## src/rtl/spi_minion_pkg.sv

```systemverilog
// spi_minion_pkg: shared types and constants for the SPI minion frontend.
//   state_t     - frame FSM states (IDLE, SHIFT, COMMIT)
//   VAL_BIT_OFS - frame val bit index relative to PAYLOAD_NBITS
//   SPC_BIT_OFS - frame spc bit index relative to PAYLOAD_NBITS
//   cnt_width() - bit counter width for a given payload size
package spi_minion_pkg;

    typedef enum logic [1:0] {
        IDLE   = 2'd0,
        SHIFT  = 2'd1,
        COMMIT = 2'd2
    } state_t;

    localparam int VAL_BIT_OFS = 1;
    localparam int SPC_BIT_OFS = 0;

    // The counter saturates at n+3, so it must represent 0..n+3 inclusive.
    function automatic int cnt_width(input int n);
        return $clog2(n + 4);
    endfunction

endpackage

```

## src/rtl/spi_minion_sync.sv

```systemverilog
// spi_minion_sync: pad-input synchronizer with edge pulses.
//   clk, reset : system clock, synchronous active-low reset
//   din        : asynchronous pad input
//   dout       : synchronized level (SYNC_STAGES flops deep, minimum 2)
//   rise, fall : registered one-cycle edge pulses, aligned with dout
module spi_minion_sync #(
    parameter int SYNC_STAGES = 2
) (
    input  logic clk,
    input  logic reset,
    input  logic din,
    output logic dout,
    output logic rise,
    output logic fall
);

    logic [SYNC_STAGES-1:0] sync_q;

    // Edges come from the last two stages, so each pulse lands on the
    // same cycle that dout takes its new value.
    always_ff @(posedge clk) begin
        if (!reset) begin
            sync_q <= '0;
            rise   <= 1'b0;
            fall   <= 1'b0;
        end else begin
            sync_q <= {sync_q[SYNC_STAGES-2:0], din};
            rise   <= sync_q[SYNC_STAGES-2] & ~sync_q[SYNC_STAGES-1];
            fall   <= ~sync_q[SYNC_STAGES-2] & sync_q[SYNC_STAGES-1];
        end
    end

    assign dout = sync_q[SYNC_STAGES-1];

endmodule

```

## src/rtl/spi_minion_frontend.sv

```systemverilog
// spi_minion_frontend: SPI mode-0, MSB-first minion oversampled on clk.
// Frame = {val, spc, payload[PAYLOAD_NBITS-1:0]}.
//   clk, reset        : system clock, synchronous active-low reset
//   cs, sclk, mosi    : asynchronous SPI pad inputs (cs active low)
//   miso              : SPI data out
//   recv_msg/val/rdy  : received payload to the interconnect
//   send_msg/val/rdy  : payload from the interconnect; send_rdy is a dequeue pulse
//   minion_parity     : XOR of the last accepted receive payload
//   overflow          : sticky, a valid frame was dropped with the buffer full
//   frame_err_cnt     : saturating framing-error count, present only when
//                       SPI_MINION_FRAME_ERR_CNT_EN is defined
module spi_minion_frontend
    import spi_minion_pkg::*;
#(
    parameter int PAYLOAD_NBITS = 32,
    parameter int SYNC_STAGES   = 2
) (
    input  logic                     clk,
    input  logic                     reset,
    input  logic                     cs,
    input  logic                     sclk,
    input  logic                     mosi,
    output logic                     miso,
    output logic [PAYLOAD_NBITS-1:0] recv_msg,
    output logic                     recv_val,
    input  logic                     recv_rdy,
    input  logic [PAYLOAD_NBITS-1:0] send_msg,
    input  logic                     send_val,
    output logic                     send_rdy,
    output logic                     minion_parity,
    output logic                     overflow
`ifdef SPI_MINION_FRAME_ERR_CNT_EN
    ,
    output logic [7:0]               frame_err_cnt
`endif
);

    localparam int N     = PAYLOAD_NBITS;
    localparam int FRAME = N + 2;
    localparam int CW    = cnt_width(N);
    localparam logic [CW-1:0] CNT_FULL = CW'(N + 2);
    localparam logic [CW-1:0] CNT_MAX  = CW'(N + 3);

    state_t state, state_n;

    logic cs_s, cs_rise, cs_fall;
    logic sclk_s, sclk_rise, sclk_fall;
    logic mosi_s, mosi_rise, mosi_fall;

    logic [FRAME-1:0] shift_in;
    logic [FRAME-1:0] shift_out;
    logic [CW-1:0]    bit_cnt;
    logic             tx_val;
    logic             commit_ok;
    logic             frame_err;

    logic [N-1:0] rx_payload;
    logic         rx_val;
    logic         rx_spc;

    spi_minion_sync #(.SYNC_STAGES(SYNC_STAGES)) u_cs_sync (
        .clk(clk), .reset(reset), .din(cs),
        .dout(cs_s), .rise(cs_rise), .fall(cs_fall)
    );

    spi_minion_sync #(.SYNC_STAGES(SYNC_STAGES)) u_sclk_sync (
        .clk(clk), .reset(reset), .din(sclk),
        .dout(sclk_s), .rise(sclk_rise), .fall(sclk_fall)
    );

    spi_minion_sync #(.SYNC_STAGES(SYNC_STAGES)) u_mosi_sync (
        .clk(clk), .reset(reset), .din(mosi),
        .dout(mosi_s), .rise(mosi_rise), .fall(mosi_fall)
    );

    logic unused_sync;
    assign unused_sync = ^{cs_s, sclk_s, mosi_rise, mosi_fall};

    assign rx_payload = shift_in[N-1:0];
    assign rx_val     = shift_in[N + VAL_BIT_OFS];
    assign rx_spc     = shift_in[N + SPC_BIT_OFS];
    assign miso       = shift_out[FRAME-1];

    always_ff @(posedge clk) begin
        if (!reset) begin
            state <= IDLE;
        end else begin
            state <= state_n;
        end
    end

    always_comb begin
        state_n   = state;
        commit_ok = 1'b0;
        frame_err = 1'b0;
        send_rdy  = 1'b0;
        case (state)
            IDLE: begin
                if (cs_fall) state_n = SHIFT;
            end
            SHIFT: begin
                if (cs_rise) state_n = COMMIT;
            end
            COMMIT: begin
                state_n   = IDLE;
                commit_ok = (bit_cnt == CNT_FULL);
                frame_err = (bit_cnt != CNT_FULL);
                send_rdy  = commit_ok & tx_val & rx_spc;
            end
            default: state_n = IDLE;
        endcase
    end

    always_ff @(posedge clk) begin
        if (!reset) begin
            shift_in      <= '0;
            shift_out     <= '0;
            bit_cnt       <= '0;
            tx_val        <= 1'b0;
            recv_msg      <= '0;
            recv_val      <= 1'b0;
            minion_parity <= 1'b0;
            overflow      <= 1'b0;
        end else begin
            if (state == IDLE && cs_fall) begin
                shift_out <= {send_val, ~recv_val, send_msg};
                tx_val    <= send_val;
                shift_in  <= '0;
                bit_cnt   <= '0;
            end else if (state == SHIFT) begin
                if (sclk_rise) begin
                    shift_in <= {shift_in[FRAME-2:0], mosi_s};
                    if (bit_cnt != CNT_MAX) bit_cnt <= bit_cnt + 1'b1;
                end
                if (sclk_fall) shift_out <= {shift_out[FRAME-2:0], 1'b0};
            end

            if (recv_val && recv_rdy) recv_val <= 1'b0;

            // A same-cycle handshake frees the buffer before the commit
            // decides between accept and drop.
            if (commit_ok && rx_val) begin
                if (!recv_val || recv_rdy) begin
                    recv_msg      <= rx_payload;
                    recv_val      <= 1'b1;
                    minion_parity <= ^rx_payload;
                end else begin
                    overflow <= 1'b1;
                end
            end
        end
    end

`ifdef SPI_MINION_FRAME_ERR_CNT_EN
    always_ff @(posedge clk) begin
        if (!reset) begin
            frame_err_cnt <= '0;
        end else if (frame_err && frame_err_cnt != 8'hFF) begin
            frame_err_cnt <= frame_err_cnt + 8'd1;
        end
    end
`else
    logic unused_frame_err;
    assign unused_frame_err = frame_err;
`endif

endmodule

```

## config.mk

```make
export PLATFORM = ihp-sg13g2
export DESIGN_NAME = spi_minion_frontend
export DESIGN_NICKNAME = d
export VERILOG_FILES = /design/src/rtl/spi_minion_pkg.sv /design/src/rtl/spi_minion_sync.sv /design/src/rtl/spi_minion_frontend.sv
export SDC_FILE = /design/constraint.sdc
export NUM_CORES = 1
export LEC_CHECK = 0
export ABC_AREA = 0
export BUFFER_PORTS_ARGS = -buffer_cell sg13g2_buf_2
export CAP_MARGIN = 40
export CORE_MARGIN = 20
export CORE_UTILIZATION = 52
export CTS_CLUSTER_SIZE = 7
export DETAILED_ROUTE_END_ITERATION = 7
export GPL_TIMING_DRIVEN = 0
export PLACE_DENSITY = 0.78
export SLEW_MARGIN = 5
export SYNTH_ARGS = -nofsm -noshare
export SYNTH_HDL_FRONTEND = slang
export SYNTH_SLANG_ARGS = --single-unit
```

## constraint.sdc

```tcl
create_clock -name clk -period 1.2 [get_ports clk]
set_input_delay 0 -clock clk [delete_from_list [all_inputs] [get_ports clk]]
set_output_delay 0 -clock clk [all_outputs]
set_load 0.05 [all_outputs]
```

## ihp-sg13g2_excerpts/config.mk

```make
# From ihp-sg13g2/config.mk (excerpt)
# The design's config.mk overrides what is set with ?=.
export DONT_USE_CELLS += \
sg13g2_lgcp_1 \
sg13g2_sighold \
sg13g2_slgcp_1 \
sg13g2_dfrbp_2
export MIN_ROUTING_LAYER    ?= Metal2
export MAX_ROUTING_LAYER    ?= Metal5
```

## ihp-sg13g2_excerpts/tech.lef

```lef
# From ihp-sg13g2/lef/sg13g2_tech.lef (excerpt)
LAYER Metal1
  TYPE ROUTING ;
  DIRECTION HORIZONTAL ;
  PITCH 0.42 ;
  WIDTH 0.16 ;
END Metal1
LAYER Metal2
  TYPE ROUTING ;
  DIRECTION VERTICAL ;
  PITCH 0.48 ;
  WIDTH 0.20 ;
END Metal2
LAYER Metal3
  TYPE ROUTING ;
  DIRECTION HORIZONTAL ;
  PITCH 0.42 ;
  WIDTH 0.20 ;
END Metal3
LAYER Metal4
  TYPE ROUTING ;
  DIRECTION VERTICAL ;
  PITCH 0.48 ;
  WIDTH 0.20 ;
END Metal4
LAYER Metal5
  TYPE ROUTING ;
  DIRECTION HORIZONTAL ;
  PITCH 0.42 ;
  WIDTH 0.20 ;
END Metal5
# From ihp-sg13g2/lef/sg13g2_stdcell.lef (excerpt)
SITE CoreSite
  CLASS CORE ;
  SIZE 0.48 BY 3.78 ;
END CoreSite
```

## ihp-sg13g2_excerpts/setRC.tcl

```tcl
# From ihp-sg13g2/setRC.tcl (excerpt)
# kohm/um and pF/um, for estimates until the routed wires are extracted.
set_layer_rc -layer Metal2 -resistance 2.53519E-03 -capacitance 1.69121E-04
set_layer_rc -layer Metal3 -resistance 1.54329E-03 -capacitance 1.82832E-04
set_layer_rc -layer Metal4 -resistance 6.31424E-04 -capacitance 1.66454E-04
set_layer_rc -layer Metal5 -resistance 6.84051E-04 -capacitance 8.57431E-05
set_wire_rc -signal -resistance 2.07259E-03 -capacitance 1.73072E-04
set_wire_rc -clock -resistance 2.48603E-03 -capacitance 1.44812E-04
```

## ihp-sg13g2_excerpts/cells.lib

```liberty
/* Excerpt of the cell library that the flow read, with its values unchanged. It holds, for a
   selection of cell families, the type with the most total area after synthesis. It also covers
   part of the worst setup path after synthesis. Some of that path's arcs have their delay table,
   with only the index points near the path's slews and loads. Other cells, attributes and tables
   are omitted. */
/* ihp-sg13g2/lib/sg13g2_stdcell_typ_1p20V_25C.lib */
library (sg13g2_stdcell_typ_1p20V_25C) {
  delay_model : table_lookup;
  capacitive_load_unit (1,pf);
  leakage_power_unit : "1pW";
  time_unit : "1ns";
  voltage_unit : "1V";
  input_threshold_pct_fall : 50;
  input_threshold_pct_rise : 50;
  nom_temperature : 25;
  nom_voltage : 1.2;
  output_threshold_pct_fall : 50;
  output_threshold_pct_rise : 50;
  slew_lower_threshold_pct_fall : 20;
  slew_lower_threshold_pct_rise : 20;
  slew_upper_threshold_pct_fall : 80;
  slew_upper_threshold_pct_rise : 80;
  operating_conditions (sg13g2_stdcell_typ_1p20V_25C) {
    process : 1;
    temperature : 25;
    voltage : 1.2;
  }
  lu_table_template (TIMING_DELAY_7x7ds1) {
    variable_1 : input_net_transition;
    variable_2 : total_output_net_capacitance;
  }
  cell (sg13g2_a21oi_1) {
    area : 9.072;
    cell_leakage_power : 114.477;
    pin (Y) {
      direction : "output";
      function : "!((A1*A2)+B1)";
    }
    pin (A1) {
      direction : "input";
      capacitance : 0.00301392;
    }
    pin (A2) {
      direction : "input";
      capacitance : 0.00304949;
    }
    pin (B1) {
      direction : "input";
      capacitance : 0.00287829;
    }
  }
  cell (sg13g2_a21oi_2) {
    area : 14.5152;
    pin (Y) {
      direction : "output";
      function : "!((A1*A2)+B1)";
      timing () {
        related_pin : "A2";
        timing_sense : negative_unate;
        timing_type : combinational;
        cell_rise (TIMING_DELAY_7x7ds1) {
          index_1 ("0.0186, 0.0966");
          index_2 ("0.001, 0.0468, 0.078");
          values ( \
            "0.0509954, 0.185723, 0.276053", \
            "0.0785486, 0.218856, 0.309313" \
          );
        }
      }
    }
    pin (A1) {
      direction : "input";
      capacitance : 0.00581304;
    }
    pin (A2) {
      direction : "input";
      capacitance : 0.00608028;
    }
    pin (B1) {
      direction : "input";
      capacitance : 0.00564011;
    }
  }
  cell (sg13g2_and2_1) {
    area : 9.072;
    pin (X) {
      direction : "output";
      function : "(A*B)";
      timing () {
        related_pin : "B";
        timing_sense : positive_unate;
        timing_type : combinational;
        cell_rise (TIMING_DELAY_7x7ds1) {
          index_1 ("0.0966, 0.174");
          index_2 ("0.001, 0.0234");
          values ( \
            "0.101782, 0.171414", \
            "0.12286, 0.19369" \
          );
        }
      }
    }
    pin (A) {
      direction : "input";
      capacitance : 0.00254256;
    }
    pin (B) {
      direction : "input";
      capacitance : 0.00253612;
    }
  }
  cell (sg13g2_buf_16) {
    area : 45.36;
    cell_leakage_power : 1385.39;
    pin (X) {
      direction : "output";
      function : "A";
    }
    pin (A) {
      direction : "input";
      capacitance : 0.0170499;
    }
  }
  cell (sg13g2_buf_8) {
    area : 23.5872;
    pin (X) {
      direction : "output";
      function : "A";
      timing () {
        related_pin : "A";
        timing_sense : positive_unate;
        timing_type : combinational;
        cell_rise (TIMING_DELAY_7x7ds1) {
          index_1 ("0.0186, 0.0966, 0.174");
          index_2 ("0.001, 0.1872");
          values ( \
            "0.0558704, 0.128711", \
            "0.0936785, 0.167695", \
            "0.118276, 0.194256" \
          );
        }
      }
    }
    pin (A) {
      direction : "input";
      capacitance : 0.00856578;
    }
  }
  cell (sg13g2_dfrbpq_1) {
    area : 48.9888;
    cell_leakage_power : 510.516;
    pin (Q) {
      direction : "output";
      function : "IQ";
      timing () {
        related_pin : "CLK";
        timing_sense : non_unate;
        timing_type : rising_edge;
        cell_rise (TIMING_DELAY_7x7ds1) {
          index_1 ("0.0186, 0.0966, 0.174");
          index_2 ("0.001, 0.0234");
          values ( \
            "0.156312, 0.221556", \
            "0.193883, 0.259702", \
            "0.219552, 0.28525" \
          );
        }
      }
    }
    pin (CLK) {
      direction : "input";
      capacitance : 0.00276968;
    }
    pin (D) {
      direction : "input";
      capacitance : 0.00141962;
    }
    pin (RESET_B) {
      direction : "input";
      capacitance : 0.00508666;
    }
    ff (IQ,IQN) {
      clear : "RESET_B'";
      clocked_on : "CLK";
      next_state : "D";
    }
  }
  cell (sg13g2_inv_4) {
    area : 10.8864;
    pin (Y) {
      direction : "output";
      function : "!(A)";
      timing () {
        related_pin : "A";
        timing_sense : negative_unate;
        timing_type : combinational;
        cell_fall (TIMING_DELAY_7x7ds1) {
          index_1 ("0.0186, 0.0966, 0.174");
          index_2 ("0.001, 0.0936");
          values ( \
            "0.0162646, 0.0721143", \
            "0.0319803, 0.117677", \
            "0.0399339, 0.151627" \
          );
        }
      }
    }
    pin (A) {
      direction : "input";
      capacitance : 0.0112211;
    }
  }
  cell (sg13g2_nand2_1) {
    area : 7.2576;
    cell_leakage_power : 81.2456;
    pin (Y) {
      direction : "output";
      function : "!(A*B)";
    }
    pin (A) {
      direction : "input";
      capacitance : 0.00288593;
    }
    pin (B) {
      direction : "input";
      capacitance : 0.00297812;
    }
  }
  cell (sg13g2_nand2_2) {
    area : 10.8864;
    pin (Y) {
      direction : "output";
      function : "!(A*B)";
      timing () {
        related_pin : "B";
        timing_sense : negative_unate;
        timing_type : combinational;
        cell_fall (TIMING_DELAY_7x7ds1) {
          index_1 ("0.0186, 0.0966, 0.174");
          index_2 ("0.001, 0.0468");
          values ( \
            "0.0335398, 0.133185", \
            "0.0573555, 0.170153", \
            "0.0707263, 0.201703" \
          );
        }
      }
    }
    pin (A) {
      direction : "input";
      capacitance : 0.00559162;
    }
    pin (B) {
      direction : "input";
      capacitance : 0.00571313;
    }
  }
  cell (sg13g2_xnor2_1) {
    area : 14.5152;
    cell_leakage_power : 194.767;
    pin (Y) {
      direction : "output";
      function : "!(A^B)";
    }
    pin (A) {
      direction : "input";
      capacitance : 0.00562179;
    }
    pin (B) {
      direction : "input";
      capacitance : 0.00508831;
    }
  }
}
```

; The excerpt's cells in the synthesized netlist
[synth_cells_by_type]
columns = cell_type, count, area_um2
row1 = dfrbpq_1, 122, 5976.6
row2 = nand2_1, 122, 885.4
row3 = a21oi_1, 86, 780.2
row4 = nand2_2, 59, 642.3
row5 = a21oi_2, 30, 435.5
row6 = xnor2_1, 29, 420.9
row7 = buf_16, 6, 272.2
row8 = and2_1, 14, 127.0
row9 = buf_8, 3, 70.8
row10 = inv_4, 1, 10.9
row11 = types not in the excerpt (19), 116, 1062.4
row12 = total, 588, 10684.2

; Slew, load and delay along the worst setup path after synthesis
; No wires, ideal clock.
[synth_path_start]
path_type = register to register
launch_clock_arrival_ns = 0.0000
[synth_path_arcs]
columns = cell_type, pins, edge_in_out, input_slew_ns, load_cap_pF, cell_delay_ns, out_arrival_ns
row1 = dfrbpq_1, CLK to Q, rise to rise, 0.0000, 0.0114, 0.1776, 0.1776
row2 = inv_4, A to Y, rise to fall, 0.0572, 0.0114, 0.0320, 0.2096
row3 = nor4_2, A to Y, fall to rise, 0.0215, 0.0117, 0.1761, 0.3858
row4 = and2_1, B to X, rise to rise, 0.1610, 0.0073, 0.1392, 0.5250
row5 = and4_1, B to X, rise to rise, 0.0461, 0.0087, 0.1666, 0.6916
row6 = buf_8, A to X, rise to rise, 0.0616, 0.0648, 0.1019, 0.7936
row7 = buf_16, A to X, rise to rise, 0.0468, 0.0595, 0.0812, 0.8748
row8 = nand2_2, B to Y, rise to fall, 0.0299, 0.0060, 0.0480, 0.9228
row9 = a21oi_2, A2 to Y, fall to rise, 0.0415, 0.0014, 0.0603, 0.9831
[synth_capture]
t_arrival_ns = 0.9831
required_time_ns = 1.0717
slack_ns = 0.0886

==> impl_results.html <==
<table>
<tr><th>Metric</th><th>Value</th></tr>
<tr><th colspan="2">STA</th></tr>
<tr><td>Crit path setup slack, layout</td><td>-0.0310 ns</td></tr>
<tr><td>Setup repair after global routing missed its margin</td><td>yes</td></tr>
<tr><td>Final number of max-transition violations</td><td>0</td></tr>
<tr><td>Rel. slew slack</td><td>89.3%</td></tr>
<tr><td>Worst-margin pin slew</td><td>0.268 ns</td></tr>
<tr><td>Fin crit period</td><td>1.23 ns</td></tr>
<tr><td>Top achievable clock speed</td><td>812 MHz</td></tr>
<tr><td>Setup clock skew after layout</td><td>0.00867 ns</td></tr>
<tr><td>Count of final setup violators</td><td>13</td></tr>
<tr><td>Total count of hold-check failures in the final report</td><td>0</td></tr>
<tr><td>Number of max-fanout violations in the final report</td><td>1</td></tr>
<tr><td>Share of the clock period used by the worst path after layout</td><td>103%</td></tr>
<tr><th colspan="2">Worst hold path</th></tr>
<tr><td>Worst hold path cell count</td><td>3</td></tr>
<tr><td>Class of the tightest hold or removal check</td><td>in2reg</td></tr>
<tr><td>Worst hold endpoint</td><td>u_mosi_sync.sync_q[0]</td></tr>
<tr><td>Hold path start</td><td>mosi</td></tr>
<tr><th colspan="2">Placement</th></tr>
<tr><td>Dpl ws</td><td>-0.294 ns</td></tr>
<tr><td>Final weighted congestion in routability-driven placement</td><td>0.510</td></tr>
<tr><td>Quantity of I/O buffers inserted on ports</td><td>74</td></tr>
<tr><td>Post-detailed-placement cell area</td><td>0.0125 mm2</td></tr>
<tr><td>Half-perimeter wire length after detailed placement</td><td>14800 um</td></tr>
<tr><th colspan="2">Status</th></tr>
<tr><td>Violated checks</td><td>fanout limit, setup timing</td></tr>
<tr><td>Result of the run</td><td>finished with violations</td></tr>
<tr><th colspan="2">Synth</th></tr>
<tr><td>Cell count after synthesis</td><td>588</td></tr>
<tr><td>Synthesized area</td><td>0.0107 mm2</td></tr>
<tr><td>Synthesized area per cell</td><td>18.2 um2</td></tr>
<tr><td>Sequential share of the synthesized area</td><td>55.9%</td></tr>
<tr><td>Count of cell types in the netlist</td><td>29</td></tr>
<tr><td>Synth Flop Type</td><td>dfrbpq_1</td></tr>
<tr><td>YS warnings</td><td>1</td></tr>
<tr><td>Flops &amp; latches, synth</td><td>122</td></tr>
<tr><th colspan="2">Clocking</th></tr>
<tr><td>Number of buffers added by the clock tree synthesis step</td><td>49</td></tr>
<tr><td>Largest buffer count on any clock path</td><td>3</td></tr>
<tr><td>TritonCTS clock tree</td><td>built</td></tr>
<tr><td>Clock latency at the later pin of the worst-skew pair</td><td>0.37 ns</td></tr>
<tr><td>Reg clk slew, reported paths</td><td>0.02 ns</td></tr>
<tr><td>Buffer cell driving the clock tree root</td><td>buf_8</td></tr>
<tr><td>Number of clock sinks</td><td>122</td></tr>
<tr><td>H-tree depth</td><td>5</td></tr>
<tr><th colspan="2">Critical path</th></tr>
<tr><td>Crit start category</td><td>register</td></tr>
<tr><td>Arrival time at the worst endpoint</td><td>1.23 ns</td></tr>
<tr><td>WP data required</td><td>1.20 ns</td></tr>
<tr><td>Critical path class</td><td>reg2out</td></tr>
<tr><td>Cell count of the worst reg-to-reg path</td><td>9</td></tr>
<tr><td>Crit. End Element</td><td>output port</td></tr>
<tr><td>Reg2reg setup slack</td><td>-0.01 ns</td></tr>
<tr><td>R2r endpoint</td><td>recv_msg[14]</td></tr>
<tr><td>Beginning of the worst register-to-register path</td><td>bit_cnt[5]</td></tr>
<tr><td>CP max FO</td><td>3</td></tr>
<tr><th colspan="2">Floorplanning</th></tr>
<tr><td>Die ar.</td><td>0.0336 mm2</td></tr>
<tr><td>Number of placed I/O pins</td><td>76</td></tr>
<tr><td>N_taps</td><td>0</td></tr>
<tr><td>Width of the chip</td><td>183 um</td></tr>
<tr><td>Site Rows</td><td>37</td></tr>
<tr><td>Starting utilization of the core area</td><td>53.4%</td></tr>
<tr><td>Chip height</td><td>183 um</td></tr>
<tr><td>Area of the core</td><td>0.0200 mm2</td></tr>
<tr><th colspan="2">Global routing</th></tr>
<tr><td>Maximum number of pins on one net before global-route repair</td><td>17</td></tr>
<tr><td>Via count of the first global-routing pass</td><td>5278</td></tr>
<tr><td>Congestion Overflow GR</td><td>0</td></tr>
<tr><td>All-layer global routing usage</td><td>8.95%</td></tr>
<tr><td>First-pass GRT wire length</td><td>34600 um</td></tr>
<tr><td>Initial antenna violation count</td><td>0</td></tr>
<tr><th colspan="2">Cells and area</th></tr>
<tr><td>Fill cell total of the finished layout</td><td>735</td></tr>
<tr><td>Share of cells above drive strength 1</td><td>31.3%</td></tr>
<tr><td>Area used by multi-input combinational logic</td><td>0.00412 mm2</td></tr>
<tr><td>Post-synthesis to final-layout area growth</td><td>45.2%</td></tr>
<tr><td>Total number of nets in the final design</td><td>983</td></tr>
<tr><td>Most common cell after layout, fill and taps aside</td><td>tiehi</td></tr>
<tr><td>Most used cells in the layout excluding fill and tap cells</td><td>tiehi, nand2_1, dfrbpq_1</td></tr>
<tr><td>Util after Layout</td><td>77.5%</td></tr>
<tr><td>Reg area</td><td>0.00599 mm2</td></tr>
<tr><td>Final cell area excluding filler cells</td><td>0.0155 mm2</td></tr>
<tr><td>Ant. Diodes</td><td>0</td></tr>
<tr><th colspan="2">Drt</th></tr>
<tr><td>Detailed Routing Iterations Pass 1</td><td>5</td></tr>
<tr><td>Total wirelength of the detailed-routed design</td><td>24300 um</td></tr>
<tr><td>Metal4 wire len</td><td>1220 um</td></tr>
<tr><td>Metal3 layer wire length in the routed design</td><td>9480 um</td></tr>
<tr><td>Number of design rule violations left after detail routing</td><td>0</td></tr>
<tr><td>Count of routing violations after the opening detailed-route iteration</td><td>282</td></tr>
<tr><td>Via count</td><td>5312</td></tr>
<tr><td>Metal2 wire length</td><td>13600 um</td></tr>
<tr><td>Via-per-instance ratio</td><td>5.60</td></tr>
<tr><td>Drt wl/cell</td><td>25.6 um</td></tr>
<tr><td>ANT nets after route</td><td>0</td></tr>
<tr><th colspan="2">Pwr</th></tr>
<tr><td>Power Density</td><td>739 mW/mm2</td></tr>
<tr><td>Worst voltage drop across the vdd grid</td><td>6600 uV</td></tr>
<tr><td>Overall power after layout</td><td>11500 uW</td></tr>
<tr><td>Leak Pwr</td><td>0.431 uW</td></tr>
<tr><th colspan="2">Run</th></tr>
<tr><td>Max-Cap Viols</td><td>0</td></tr>
</table>
## cell type report
| cell class | count | area share, % |
|---|---|---|
| sequential | 122 | 38.6 |
| multi-input combinational | 413 | 26.6 |
| clock buffer | 49 | 9.70 |
| timing repair buffer | 188 | 14.7 |
| inverter | 7 | 0.316 |
| buffer | 41 | 4.18 |
| clock inverter | 6 | 0.211 |
| tie | 122 | 5.71 |
## metrics by stage
step | cells | hold WS, ns | TNS (ns)
6_report | 948 | 0.169 | -0.109
5_1_grt | 948 | 0.146 | -3.16
3_5_place_dp | 819 | 0.160 | -13.80
4_1_cts | 941 | 0.155 | 0
3_3_place_gp | 783 | 0.155 | -0.921
2_1_floorplan | 709 | 0.0913 | 0
## power by group
part,total [uW],internal [uW],switching (uW)
logic,321,148,173
clock network,5580,3960,1630
registers,5560,5550,10.2
total,11500,9650,1810
## critical path: stages (launching register included)
cell and delay, ns:
dfrbpq_2 0.19, inv_4 0.03, nor4_2 0.17, and2_2 0.17, and4_1 0.20, buf_8 0.12
## synthesized netlist by cell type, types with 6 or more instances
| library cell | n | area share (%) |
|---|---|---|
| a22oi_1 | 21 | 2.1 |
| dfrbpq_1 | 122 | 56 |
| buf_16 | 6 | 2.5 |
| buf_2 | 9 | 0.76 |
| o21ai_1 | 6 | 0.51 |
| and2_1 | 14 | 1.2 |
| a21oi_2 | 30 | 4.1 |
| nor2_1 | 19 | 1.3 |
| buf_1 | 27 | 1.8 |
| nand2_1 | 122 | 8.3 |
| nand2_2 | 59 | 6.0 |
| xnor2_1 | 29 | 3.9 |
| a21oi_1 | 86 | 7.3 |
## worst max path at each step
stage,slack (ns),start,to
floorplan,0.09,bit_cnt[5],recv_msg[13]
global placement,-0.03,state[1],recv_msg[12]
detailed placement,-0.29,bit_cnt[5],recv_msg[14]
CTS,0.0005,bit_cnt[4],recv_msg[14]
global route,-0.1,state[1],recv_msg[14]
finish,-0.03,bit_cnt[5],send_rdy
## sequential cells by signal, summed over array words and instances, names as in the netlist
signal              flops
u_cs_sync.fall          1
tx_val                  1
state                   2
shift_in               34
recv_val                1
u_sclk_sync.fall        1
u_cs_sync.sync_q        2
u_cs_sync.rise          1
minion_parity           1
u_sclk_sync.rise        1
shift_out              34
recv_msg               32
u_sclk_sync.sync_q      2
overflow                1
bit_cnt                 6
u_mosi_sync.sync_q      2
## what timing repair did
action	4_1_cts	5_1_grt
hold buffers	38	0
resized for setup	47	55
endpoints found under the setup margin	89	102
pin swaps	4	29
cloned	0	0
hold endpoints to repair	43	0
setup buffers	31	19
## kinds of logic (layout without fill, tap and decap cells)
logic type | after synthesis | in the layout | synth area share, %
AO/OA/AOI/OAI | 144 | 144 | 14.1
buffers and inverters | 52 | 291 | 6.23
other | 1 | 122 | 0.0679
XOR/XNOR | 34 | 34 | 4.62
flip-flops | 122 | 122 | 55.9
AND/OR/NAND/NOR | 235 | 235 | 19.0
## layer usage
| metal | track usage, % | part of all wire [%] | vias to the layer above |
|---|---|---|---|
| Metal1 | - | - | 2642 |
| Metal2 | 24.1 | 56 | 2466 |
| Metal3 | 12.9 | 39 | 200 |
| Metal4 | 0.148 | 5.0 | 4 |
| Metal5 | 0 | 0.14 | - |
(Power assumes the default switching activity.)
